$ cat src/rtl/cpu.sv
// Hack CPU: A/D/PC registers around a Hack ALU, one instruction per clk; CPU_HALT_EN adds a halt input.
// Latency: single cycle, outM/writeM combinational from the current instruction; registers update on the edge.
// Backpressure: none by default; with CPU_HALT_EN, halt freezes A, D and PC and suppresses writeM.

module alu (
   input  logic [15:0] x,
   input  logic [15:0] y,
   input  logic        zx,
   input  logic        nx,
   input  logic        zy,
   input  logic        ny,
   input  logic        f,
   input  logic        no,
   output logic [15:0] out,
   output logic        zr,
   output logic        ng
);
   logic [15:0] x_z, x_n, y_z, y_n, fo;

   always_comb begin
      x_z = zx ? 16'h0000 : x;
      x_n = nx ? ~x_z : x_z;
      y_z = zy ? 16'h0000 : y;
      y_n = ny ? ~y_z : y_z;
      fo  = f ? (x_n + y_n) : (x_n & y_n);
      out = no ? ~fo : fo;
      zr  = (out == 16'h0000);
      ng  = out[15];
   end
endmodule

module cpu (
   input  logic        clk,
   input  logic        reset,
`ifdef CPU_HALT_EN
   input  logic        halt,
`endif
   input  logic [15:0] inM,
   input  logic [15:0] instruction,
   output logic [15:0] outM,
   output logic        writeM,
   output logic [14:0] addressM,
   output logic [14:0] pc
);
   logic [15:0] a_reg;
   logic [15:0] d_reg;
   logic [14:0] pc_reg;
   logic [15:0] alu_y;
   logic [15:0] alu_out;
   logic        zr;
   logic        ng;
   logic        is_c;
   logic        jump;
   logic        hold;
   logic        unused_bits;

`ifdef CPU_HALT_EN
   assign hold = halt;
`else
   assign hold = 1'b0;
`endif

   // instruction[14:13] carry no meaning in the Hack encoding
   assign unused_bits = &{1'b0, instruction[14:13]};

   assign is_c  = instruction[15];
   assign alu_y = instruction[12] ? inM : a_reg;

   alu u_alu (
      .x   (d_reg),
      .y   (alu_y),
      .zx  (instruction[11]),
      .nx  (instruction[10]),
      .zy  (instruction[9]),
      .ny  (instruction[8]),
      .f   (instruction[7]),
      .no  (instruction[6]),
      .out (alu_out),
      .zr  (zr),
      .ng  (ng)
   );

   assign jump = is_c & ((instruction[2] & ng) |
                         (instruction[1] & zr) |
                         (instruction[0] & ~ng & ~zr));

   assign outM     = alu_out;
   assign writeM   = is_c & instruction[3] & ~reset & ~hold;
   assign addressM = a_reg[14:0];
   assign pc       = pc_reg;

   // Jump target uses the pre-edge A, so an A write in the same cycle cannot redirect it.
   always_ff @(posedge clk) begin
      if (reset) begin
         a_reg  <= 16'h0000;
         d_reg  <= 16'h0000;
         pc_reg <= 15'h0000;
      end else if (!hold) begin
         if (!is_c) begin
            a_reg <= instruction;
         end else begin
            if (instruction[5]) a_reg <= alu_out;
            if (instruction[4]) d_reg <= alu_out;
         end
         pc_reg <= jump ? a_reg[14:0] : pc_reg + 15'd1;
      end
   end
endmodule

$ cat config.mk
export PLATFORM = ihp-sg13g2
export DESIGN_NAME = cpu
export DESIGN_NICKNAME = d
export VERILOG_FILES = /design/src/rtl/cpu.sv
export SDC_FILE = /design/constraint.sdc
export NUM_CORES = 1
export LEC_CHECK = 0
export BUFFER_PORTS_ARGS = -buffer_cell sg13g2_buf_2
export CAP_MARGIN = 20
export CELL_PAD_IN_SITES_DETAIL_PLACEMENT = 2
export CELL_PAD_IN_SITES_GLOBAL_PLACEMENT = 2
export CORE_ASPECT_RATIO = 1.25
export CORE_MARGIN = 22
export CORE_UTILIZATION = 30
export CTS_BUF_LIST = sg13g2_buf_4
export DETAILED_ROUTE_END_ITERATION = 16
export PLACE_DENSITY = 0.73
export SETUP_SLACK_MARGIN = 0.15
export SLEW_MARGIN = 0
export SYNTH_ARGS = -nofsm -noshare
export SYNTH_HDL_FRONTEND = slang
export SYNTH_HIERARCHICAL = 1
export SYNTH_SLANG_ARGS = --single-unit
$ cat constraint.sdc
create_clock -name clk -period 3.3 [get_ports clk]
set_input_delay 0.165 -clock clk [delete_from_list [all_inputs] [get_ports clk]]
set_output_delay 0.165 -clock clk [all_outputs]
set_load 0.05 [all_outputs]
==> run summary, run 1 <==
status = complete, no violations
Syn Std Cell Area = 8630 sq um
syn avg cell area = 13.2 sq um
Die Y = 234 um
min Tclk post-route = 3.20 ns
synth unique cells = 35
total CTS buffers = 9
wirelength, routed = 25,600 um
H-tree level count = 3
share of cells above drive strength 1 = 0.191
hold_buf cts = 0
area of the die = 45,700 sq um
ANT nets after route = 0
initial antenna violation count = 0
most numerous cell on the critical path = o21ai_1
clock root buffer = buf_4
CTS tree = done
Slew Viols, Final = 0
maximum clock path buffer count = 2
gpl congestion = 0.550
Worst Tran Pin Value = 0.467 ns
final net count = 858
max_slew headroom = 0.814
Tcrit/Tclk final = 0.971
Tap Count = 0
Crit path largest cell delay = 0.23 ns
final setup violation count = 0
Fin Setup TNS = 0 ns
FF-to-FF Start = d_reg[6]$_SDFFE_PP0P_
Worst Hold Launch = reset
num ports = 81
register area share after synthesis = 0.267
Power, Total = 0.00208 W
RSZ-0062 raised after global routing = yes
clock skew = 0.00419 ns
Critical Path Sink Type = register
Buffers & Inverters on Critical Path = 4
initial DRC count = 280
Vias per Instance = 6.03
startpoint class of the critical path = register
Yosys warning total = 4
routed length per instance = 31.1 um
I/O Buffers = 80
Site Rows = 49
final hold viol count = 0
dpl ws = -0.184 ns
Worst Slack Setup Final = 0.0951 ns
first-pass GRT wire length = 37,900 um
LEAKAGE = 1130 nW
CP Cell Sequence = nor2b_2, xor2_1, buf_1, a22oi_1, o21ai_1, a221oi_1, o21ai_1, nand4_1, buf_1, a221oi_1, mux2_1, a22oi_1, and4_1, a21oi_2, nor4_2, a22oi_1, o21ai_1, nand2_2, buf_2, buf_8, o21ai_1, a21oi_1
CP startpoint = d_reg[6]$_SDFFE_PP0P_
Total Routing Usage GR = 0.0730
critical path required time = 3.42 ns
Max Clock Freq = 312 MHz
worst vdd ir = 2210 uV
via count = 4,960
CP delay by family, top = compound AO/OA/AOI/OAI gates
Overflow after GRT = 0
Max Cap Viol = 0
residual DRC count = 0
vias in the first global route = 5,177
Worst path slowest cell = dfrbpq_2
crit path DAT = 3.32 ns
maximum fanout along the worst path = 8
hpwl dp = 21,200 um
Power Density = 204 nW/um^2
placed cell count = 785
Post-Syn Instances = 654
worst-skew pair later-pin latency = 0.24 ns
largest net degree at the start of global routing = 9
Inserted Diodes = 0
Sink Count = 47
final non-filler cell total = 823
area grow syn2layout = 18.3%
Min-Delay Path Class = in2reg
crit path kind = reg2reg
DRT Pass-1 Iters = 5
placeable core area = 28,000 sq um
initial core utilization = 0.308
Die Width = 196 um
synthesized flop and latch total = 47
Final Util = 0.364
Clk pin slew, worst setup/hold paths = 0.05 ns
max-fanout violation count = 0
Fill cells = 2,018
-- worst paths after layout --
kind                                                to  slack (ns)  cells past startpoint
worst max-delay path                 pc[11]$_SDFF_PP0_         0.1                     22
worst min register to register  d_reg[11]$_SDFFE_PP0P_        0.30                      2
worst min-delay path            d_reg[15]$_SDFFE_PP0P_         0.1                      2
worst max register to register       pc[11]$_SDFF_PP0_         0.1                     22
-- Yosys cell counts, drive strengths merged --
cell    instances  share of area
a21o            5         0.0074
a21oi          42          0.044
a221oi          7          0.012
a22oi          13          0.016
and2           18          0.019
and3            2         0.0029
and4            4         0.0067
buf            60          0.073
dfrbpq         47           0.27
inv            17          0.011
mux2           42          0.088
nand2          79          0.066
nand2b         20          0.021
nand3          10          0.011
nand3b          3         0.0044
nand4           8          0.010
nor2           73          0.062
nor2b          24          0.026
nor3           32          0.035
nor4           11          0.020
o21ai          42          0.044
or2             9         0.0095
or3             1         0.0015
or4             3         0.0050
tiehi           1        0.00084
xnor2          64           0.11
xor2           17          0.029
-- cell families after synthesis --
group                     after synthesis  share of synthesized area
and+or+nand+nor                       297                      0.301
buffers and inverters                  77                     0.0833
other                                   1                   0.000841
AOI/OAI and AO/OA                     109                      0.124
muxes                                  42                     0.0883
DFF                                    47                      0.267
xor gates and xnor gates               81                      0.136
-- timing repair --
action / 4_1_cts / 5_1_grt
hold endpoints to repair: 0 / 0
pin swaps: 6 / 28
setup buffers: 4 / 24
gates resized for setup: 6 / 52
setup endpoints to repair: 15 / 20
-- metrics by stage --
step / area, sq um / hold WS (ns)
after global placement: 9550 / 0.289
after floorplan: 8990 / 0.276
final: 10200 / 0.0992
after CTS: 9750 / 0.0922
after detailed placement: 9550 / 0.294
after global routing: 10200 / 0.0991
-- placed cells by master, fill, tap and decap left out, types with 18 or more instances in the layout --
cell / n
o21ai_1: 42
nor2_1: 64
nand2_1: 73
buf_1: 76
buf_2: 90
xnor2_1: 64
nor2b_1: 19
nand2b_1: 20
inv_1: 18
dfrbpq_1: 38
nor3_1: 25
a21oi_1: 39
mux2_1: 40
tiehi: 47
-- where the power goes --
part | total [W] | switching (W) | internal (W)
Sequential | 0.000899 | 0.0000440 | 0.000854
Combinational | 0.000955 | 0.000596 | 0.000359
Clock | 0.000231 | 0.000129 | 0.000101
Total | 0.00208 | 0.000769 | 0.00132
-- area by class of cell --
class | count | area [sq um] | share of cell area
clock buffers | 9 | 131 | 0.0128
inverters | 17 | 92.5 | 0.00907
tie cells | 47 | 341 | 0.0334
flip-flops and latches | 47 | 2320 | 0.227
clock inverters | 1 | 5.44 | 0.000533
repair buffers | 173 | 1580 | 0.155
multi-input cells | 529 | 5740 | 0.562
-- routing by layer --
metal	wire [um]	GRT usage	up-vias	share of wire
Metal5	63	0	-	0.0025
Metal4	617	0	4	0.024
Metal3	10400	0.105	96	0.41
Metal2	14500	0.199	2347	0.57
Metal1	-	-	2513	-
(Power assumes the default switching activity.)
==> run 2, diff against run 1 <==
--- a/config.mk
+++ b/config.mk
@@ -5,6 +5,7 @@
 export SDC_FILE = /design/constraint.sdc
 export NUM_CORES = 1
 export LEC_CHECK = 0
+export ABC_AREA = 1
 export BUFFER_PORTS_ARGS = -buffer_cell sg13g2_buf_2
 export CAP_MARGIN = 20
 export CELL_PAD_IN_SITES_DETAIL_PLACEMENT = 2
@@ -14,7 +15,7 @@
 export CORE_UTILIZATION = 30
 export CTS_BUF_LIST = sg13g2_buf_4
 export DETAILED_ROUTE_END_ITERATION = 16
-export PLACE_DENSITY = 0.73
+export PLACE_DENSITY = 0.76
 export SETUP_SLACK_MARGIN = 0.15
 export SLEW_MARGIN = 0
 export SYNTH_ARGS = -nofsm -noshare
==> run summary, run 2 <==
max-fanout violation count = 0
crit path DAT = 2.96 ns
CP startpoint = a_reg[1]$_SDFFE_PP0P_
R2R depth = 30
Fill cells = 1,718
via count = 3,833
Tap Count = 0
Worst path slowest cell = dfrbpq_2
Sink Count = 47
register cell area after layout = 2300 sq um
I/O Buffers = 80
Site Rows = 45
startpoint class of the critical path = register
Overflow after GRT = 0
CTS tree = done
largest net degree at the start of global routing = 9
critical path required time = 3.13 ns
synth unique cells = 33
Crit path largest cell delay = 0.21 ns
first-pass GRT wire length = 28,700 um
area of the die = 39,000 sq um
initial antenna violation count = 0
final setup violation count = 0
Die Width = 181 um
Power Density = 215 nW/um^2
num ports = 81
routed length per instance = 28.2 um
Power, Total = 0.00181 W
Slew Viols, Final = 0
clock skew = 0.00932 ns
register area share after synthesis = 0.327
Yosys warning total = 4
hold depth = 2
total CTS buffers = 9
most common cell after layout, fill and taps aside = nand2_1
Max Clock Freq = 320 MHz
most frequent cell after synthesis = nand2_1
Inserted Diodes = 0
Die Y = 215 um
FF-to-FF Start = a_reg[0]$_SDFFE_PP0P_
Fin Setup TNS = 0 ns
Syn Std Cell Area = 7050 sq um
Total Routing Usage GR = 0.0660
worst vdd ir = 2330 uV
Post-Syn Instances = 552
min Tclk post-route = 3.12 ns
vias in the first global route = 4,074
Vias per Instance = 5.41
maximum fanout along the worst path = 4
most numerous cell on the critical path = buf_1
area leader, netlist = dfrbpq_1
DRT Pass-1 Iters = 4
hpwl dp = 16,500 um
Synth top cells by count = nand2_1, inv_1, xnor2_1, dfrbpq_1, o21ai_1
crit path kind = reg2out
worst-skew pair later-pin latency = 0.24 ns
Tcrit/Tclk final = 0.947
Worst Tran Pin Value = 0.336 ns
placeable core area = 23,300 sq um
Max Cap Viol = 0
syn avg cell area = 12.8 sq um
Min-Delay Path Class = in2reg
hold_buf cts = 0
top cells by area, synth = dfrbpq_1, xnor2_1, nand2_1
maximum clock path buffer count = 2
final hold viol count = 0
final net count = 744
area grow syn2layout = 18.9%
gpl congestion = 0.509
Hold WS = 0.0835 ns
Critical Path Sink Type = primary output
LEAKAGE = 940 nW
share of the synthesized area in the top cell type = 0.327
Multi-input gate area = 4020 sq um
H-tree level count = 3
status = complete, no violations
synthesized flop and latch total = 47
commonest non-fill, non-tap cells in the layout = nand2_1, buf_2, inv_1, xnor2_1, buf_1
clock root buffer = buf_4
max_slew headroom = 0.866
wirelength, routed = 20,000 um
initial core utilization = 0.303
residual DRC count = 0
initial DRC count = 174
share of cells above drive strength 1 = 0.190
ys flop type = dfrbpq_1
Clk pin slew, worst setup/hold paths = 0.04 ns
Worst Hold Launch = reset
Final Util = 0.360
ANT nets after route = 0
-- run 2: changes by cell type in the layout (fill, tap and decap cells not counted), sizes merged, moves of 15 or more --
cell   change
and2      -16
buf       -32
inv       +51
mux2      -28
nand2     +37
nor2      -32
nor2b     -15
nor3      -26
-- run 2: timing repair --
action	CTS	global route
endpoints found under the setup margin	0	15
setup buffers	0	26
gates resized for setup	0	5
-- run 2: stage by stage --
| stage | cell area (sq um) | instances | worst slack [ns] |
|---|---|---|---|
| detailed placement | 8040 | 673 | 0.143 |
| CTS | 8180 | 683 | 0.304 |
| global placement | 8040 | 673 | 0.289 |
| floorplan | 7380 | 598 | 0.362 |
| global route | 8380 | 709 | -0.112 |
| finish | 8380 | 709 | 0.176 |
-- run 2: where the power goes --
| group | total, W | internal [W] | switching [W] |
|---|---|---|---|
| Clock | 0.000234 | 0.000101 | 0.000132 |
| Sequential | 0.000871 | 0.000840 | 0.0000312 |
| Combinational | 0.000700 | 0.000225 | 0.000475 |
| Total | 0.00181 | 0.00117 | 0.000638 |
-- run 2: critical path, delay by kind of cell (launching register included) --
family / cells / cell delay [ns]
buffers and inverters: 22 / 1.70
AND/OR/NAND/NOR: 8 / 0.55
flip-flops: 1 / 0.21
XOR/XNOR: 1 / 0.14
multiplexers: 1 / 0.13
-- run 2: area by class of cell --
cell class / count / area share
clock buffer: 9 / 0.0156
tie: 47 / 0.0407
clock inverter: 1 / 0.000649
multi-input combinational: 396 / 0.479
inverter: 68 / 0.0481
sequential: 47 / 0.275
timing repair buffer: 141 / 0.141
-- run 2: logic make-up (layout without fill, tap and decap cells) --
logic type | count (synthesis) | after routing | synth area share
mux | 14 | 14 | 0.0360
other cells | 1 | 47 | 0.00103
simple gates | 216 | 216 | 0.260
xor+xnor | 65 | 65 | 0.134
flops | 47 | 47 | 0.327
compound gates | 101 | 101 | 0.140
buf+inv | 108 | 219 | 0.103
-- run 2: path summary, 6_finish.rpt --
path / to / slack, ns
worst max-delay path: outM[1] / 0.18
worst min-delay path: a_reg[11]$_SDFFE_PP0P_ / 0.08
worst max register to register: pc[11]$_SDFF_PP0_ / 0.40
worst min register to register: d_reg[12]$_SDFFE_PP0P_ / 0.30
-- run 2: metal layers --
layer	up-vias	wire length (um)	share of wire	global-route usage
Metal5	-	0	0	0
Metal4	0	531	0.027	0
Metal3	50	7500	0.37	0.0889
Metal2	1726	12000	0.60	0.188
Metal1	2057	-	-	-
==> run 3, diff against run 2 <==
--- a/config.mk
+++ b/config.mk
@@ -15,7 +15,7 @@
 export CORE_UTILIZATION = 30
 export CTS_BUF_LIST = sg13g2_buf_4
 export DETAILED_ROUTE_END_ITERATION = 16
-export PLACE_DENSITY = 0.76
+export PLACE_DENSITY = 0.73
 export SETUP_SLACK_MARGIN = 0.15
 export SLEW_MARGIN = 0
 export SYNTH_ARGS = -nofsm -noshare
==> constraint.sdc (replaced) <==
create_clock -name clk -period 3.4 [get_ports clk]
set_input_delay 0.51 -clock clk [delete_from_list [all_inputs] [get_ports clk]]
set_output_delay 0.51 -clock clk [all_outputs]
set_load 0.05 [all_outputs]
==> run summary, run 3 (same netlist as run 2, synthesis figures left out) <==
DRT Pass-1 Iters = 4
status = complete, no violations
max-fanout violation count = 0
final setup violation count = 0
dpl ws = 0.0509 ns
routed wl Metal4 = 192 um
final net count = 732
clock root buffer = buf_4
Inserted Diodes = 0
largest net degree at the start of global routing = 9
wirelength, routed = 19,300 um
Tap Count = 0
worst vdd ir = 2260 uV
ANT nets after route = 0
critical path required time = 2.89 ns
internal power = 0.00113 W
Tcrit/Tclk final = 0.916
sw power = 0.000620 W
commonest non-fill, non-tap cells in the layout = nand2_1, buf_2, inv_1, xnor2_1
first-pass GRT wire length = 28,300 um
Power Density = 210 nW/um^2
RSZ-0062 raised after global routing = no
area grow syn2layout = 18.3%
final non-filler cell total = 697
maximum fanout along the worst path = 7
hpwl dp = 16,600 um
combinational share of power = 0.385
max_slew headroom = 0.884
clock skew = 0.0125 ns
Clk pin slew, worst setup/hold paths = 0.05 ns
most common cell after layout, fill and taps aside = nand2_1
startpoint class of the critical path = primary input
Worst Slack Setup Final = 0.286 ns
Sw Share = 0.354
crit path DAT = 2.60 ns
R2R Setup Slk = 0.50 ns
placed cell count = 678
Fin Setup TNS = 0 ns
min Tclk post-route = 3.11 ns
Min-Delay Path Class = reg2reg
hold_buf cts = 0
residual DRC count = 0
total CTS buffers = 9
num ports = 81
clock power share = 0.134
final hold viol count = 0
Max Cap Viol = 0
maximum clock path buffer count = 2
placeable core area = 23,300 sq um
initial core utilization = 0.303
routed length per instance = 27.7 um
H-tree level count = 3
CTS tree = done
initial antenna violation count = 0
Top Layer Used = Metal4
area of the die = 39,000 sq um
Metal3 WL post-DR = 7690 um
Max Clock Freq = 321 MHz
Critical Path Sink Type = primary output
Total Routing Usage GR = 0.0661
Slew Viols, Final = 0
gpl congestion = 0.536
via count = 3,813
worst-skew pair later-pin latency = 0.25 ns
Vias per Instance = 5.47
Die Width = 181 um
Site Rows = 45
share of cells above drive strength 1 = 0.199
Die Y = 215 um
I/O Buffers = 80
Worst Tran Pin Value = 0.291 ns
Overflow after GRT = 0
wl on Metal2 = 11,400 um
Sink Count = 47
vias in the first global route = 4,002
initial DRC count = 159
crit path kind = in2out
LEAKAGE = 942 nW
Flop pwr share = 0.481
Final Util = 0.358
[run 3: changes by cell type in the layout (fill, tap and decap cells not counted), sizes merged]
cell	previous run	this run
buf	150	138
[run 3: layer usage]
metal,vias up,global-route usage
Metal1,2035,-
Metal4,0,0
Metal5,-,0
Metal2,1748,0.184
Metal3,30,0.0931
[run 3: critical path, cell delays in order]
cell and delay, ns:
buf_4 0.09, mux2_1 0.17, nand2_2 0.04, xnor2_1 0.12, xnor2_1 0.13, nor2b_2 0.13
nor2b_2 0.04, nand2_2 0.03, nand3_1 0.14, nand2_2 0.07, nand3_1 0.12, nand3_1 0.10
nand2_2 0.08, nand2_2 0.05, nand3_1 0.10, nand2_1 0.07, nand2_2 0.09, nand3_1 0.08
nand2_1 0.08, xnor2_1 0.16, inv_2 0.10, buf_8 0.11
[run 3: power by group through the flow]
| stage | Combinational [W] | Sequential, W | Clock, W |
|---|---|---|---|
| 2_1_floorplan | 0.000427 | 0.000884 | 0 |
| 3_3_place_gp | 0.000650 | 0.000853 | 0 |
| 3_5_place_dp | 0.000663 | 0.000855 | 0 |
| 4_1_cts | 0.000667 | 0.000845 | 0.000249 |
| 5_1_grt | 0.000736 | 0.000849 | 0.000271 |
| 6_report | 0.000674 | 0.000844 | 0.000235 |
[run 3: stage by stage]
step                power, W  hold slack, ns  instance area [sq um]
floorplan            0.00131           0.266                   7380
global placement     0.00150           0.276                   8100
detailed placement   0.00152           0.284                   8100
CTS                  0.00176           0.300                   8230
global route         0.00186           0.318                   8340
finish               0.00175           0.293                   8340
[run 3: what timing repair did]
action                                  4_1_cts  5_1_grt
gates resized for setup                       0       11
endpoints found under the setup margin        0       15
setup buffers                                 0        9
[run 3: worst paths after layout]
kind	cells after the start	from	end
worst min-delay path	2	d_reg[4]$_SDFFE_PP0P_	d_reg[4]$_SDFFE_PP0P_
worst max register to register	28	a_reg[2]$_SDFFE_PP0P_	pc[1]$_SDFF_PP0_
worst min register to register	2	d_reg[4]$_SDFFE_PP0P_	d_reg[4]$_SDFFE_PP0P_
worst max-delay path	22	instruction[12]	outM[13]
[run 3: area by class of cell]
class | count | area, sq um
Sequential cell | 47 | 2300
Timing Repair Buffer | 129 | 1130
Multi-Input combinational cell | 396 | 4020
Tie cell | 47 | 341
Clock inverter | 1 | 5.44
Inverter | 68 | 406
Fill cell | 1718 | 14900
Clock buffer | 9 | 131
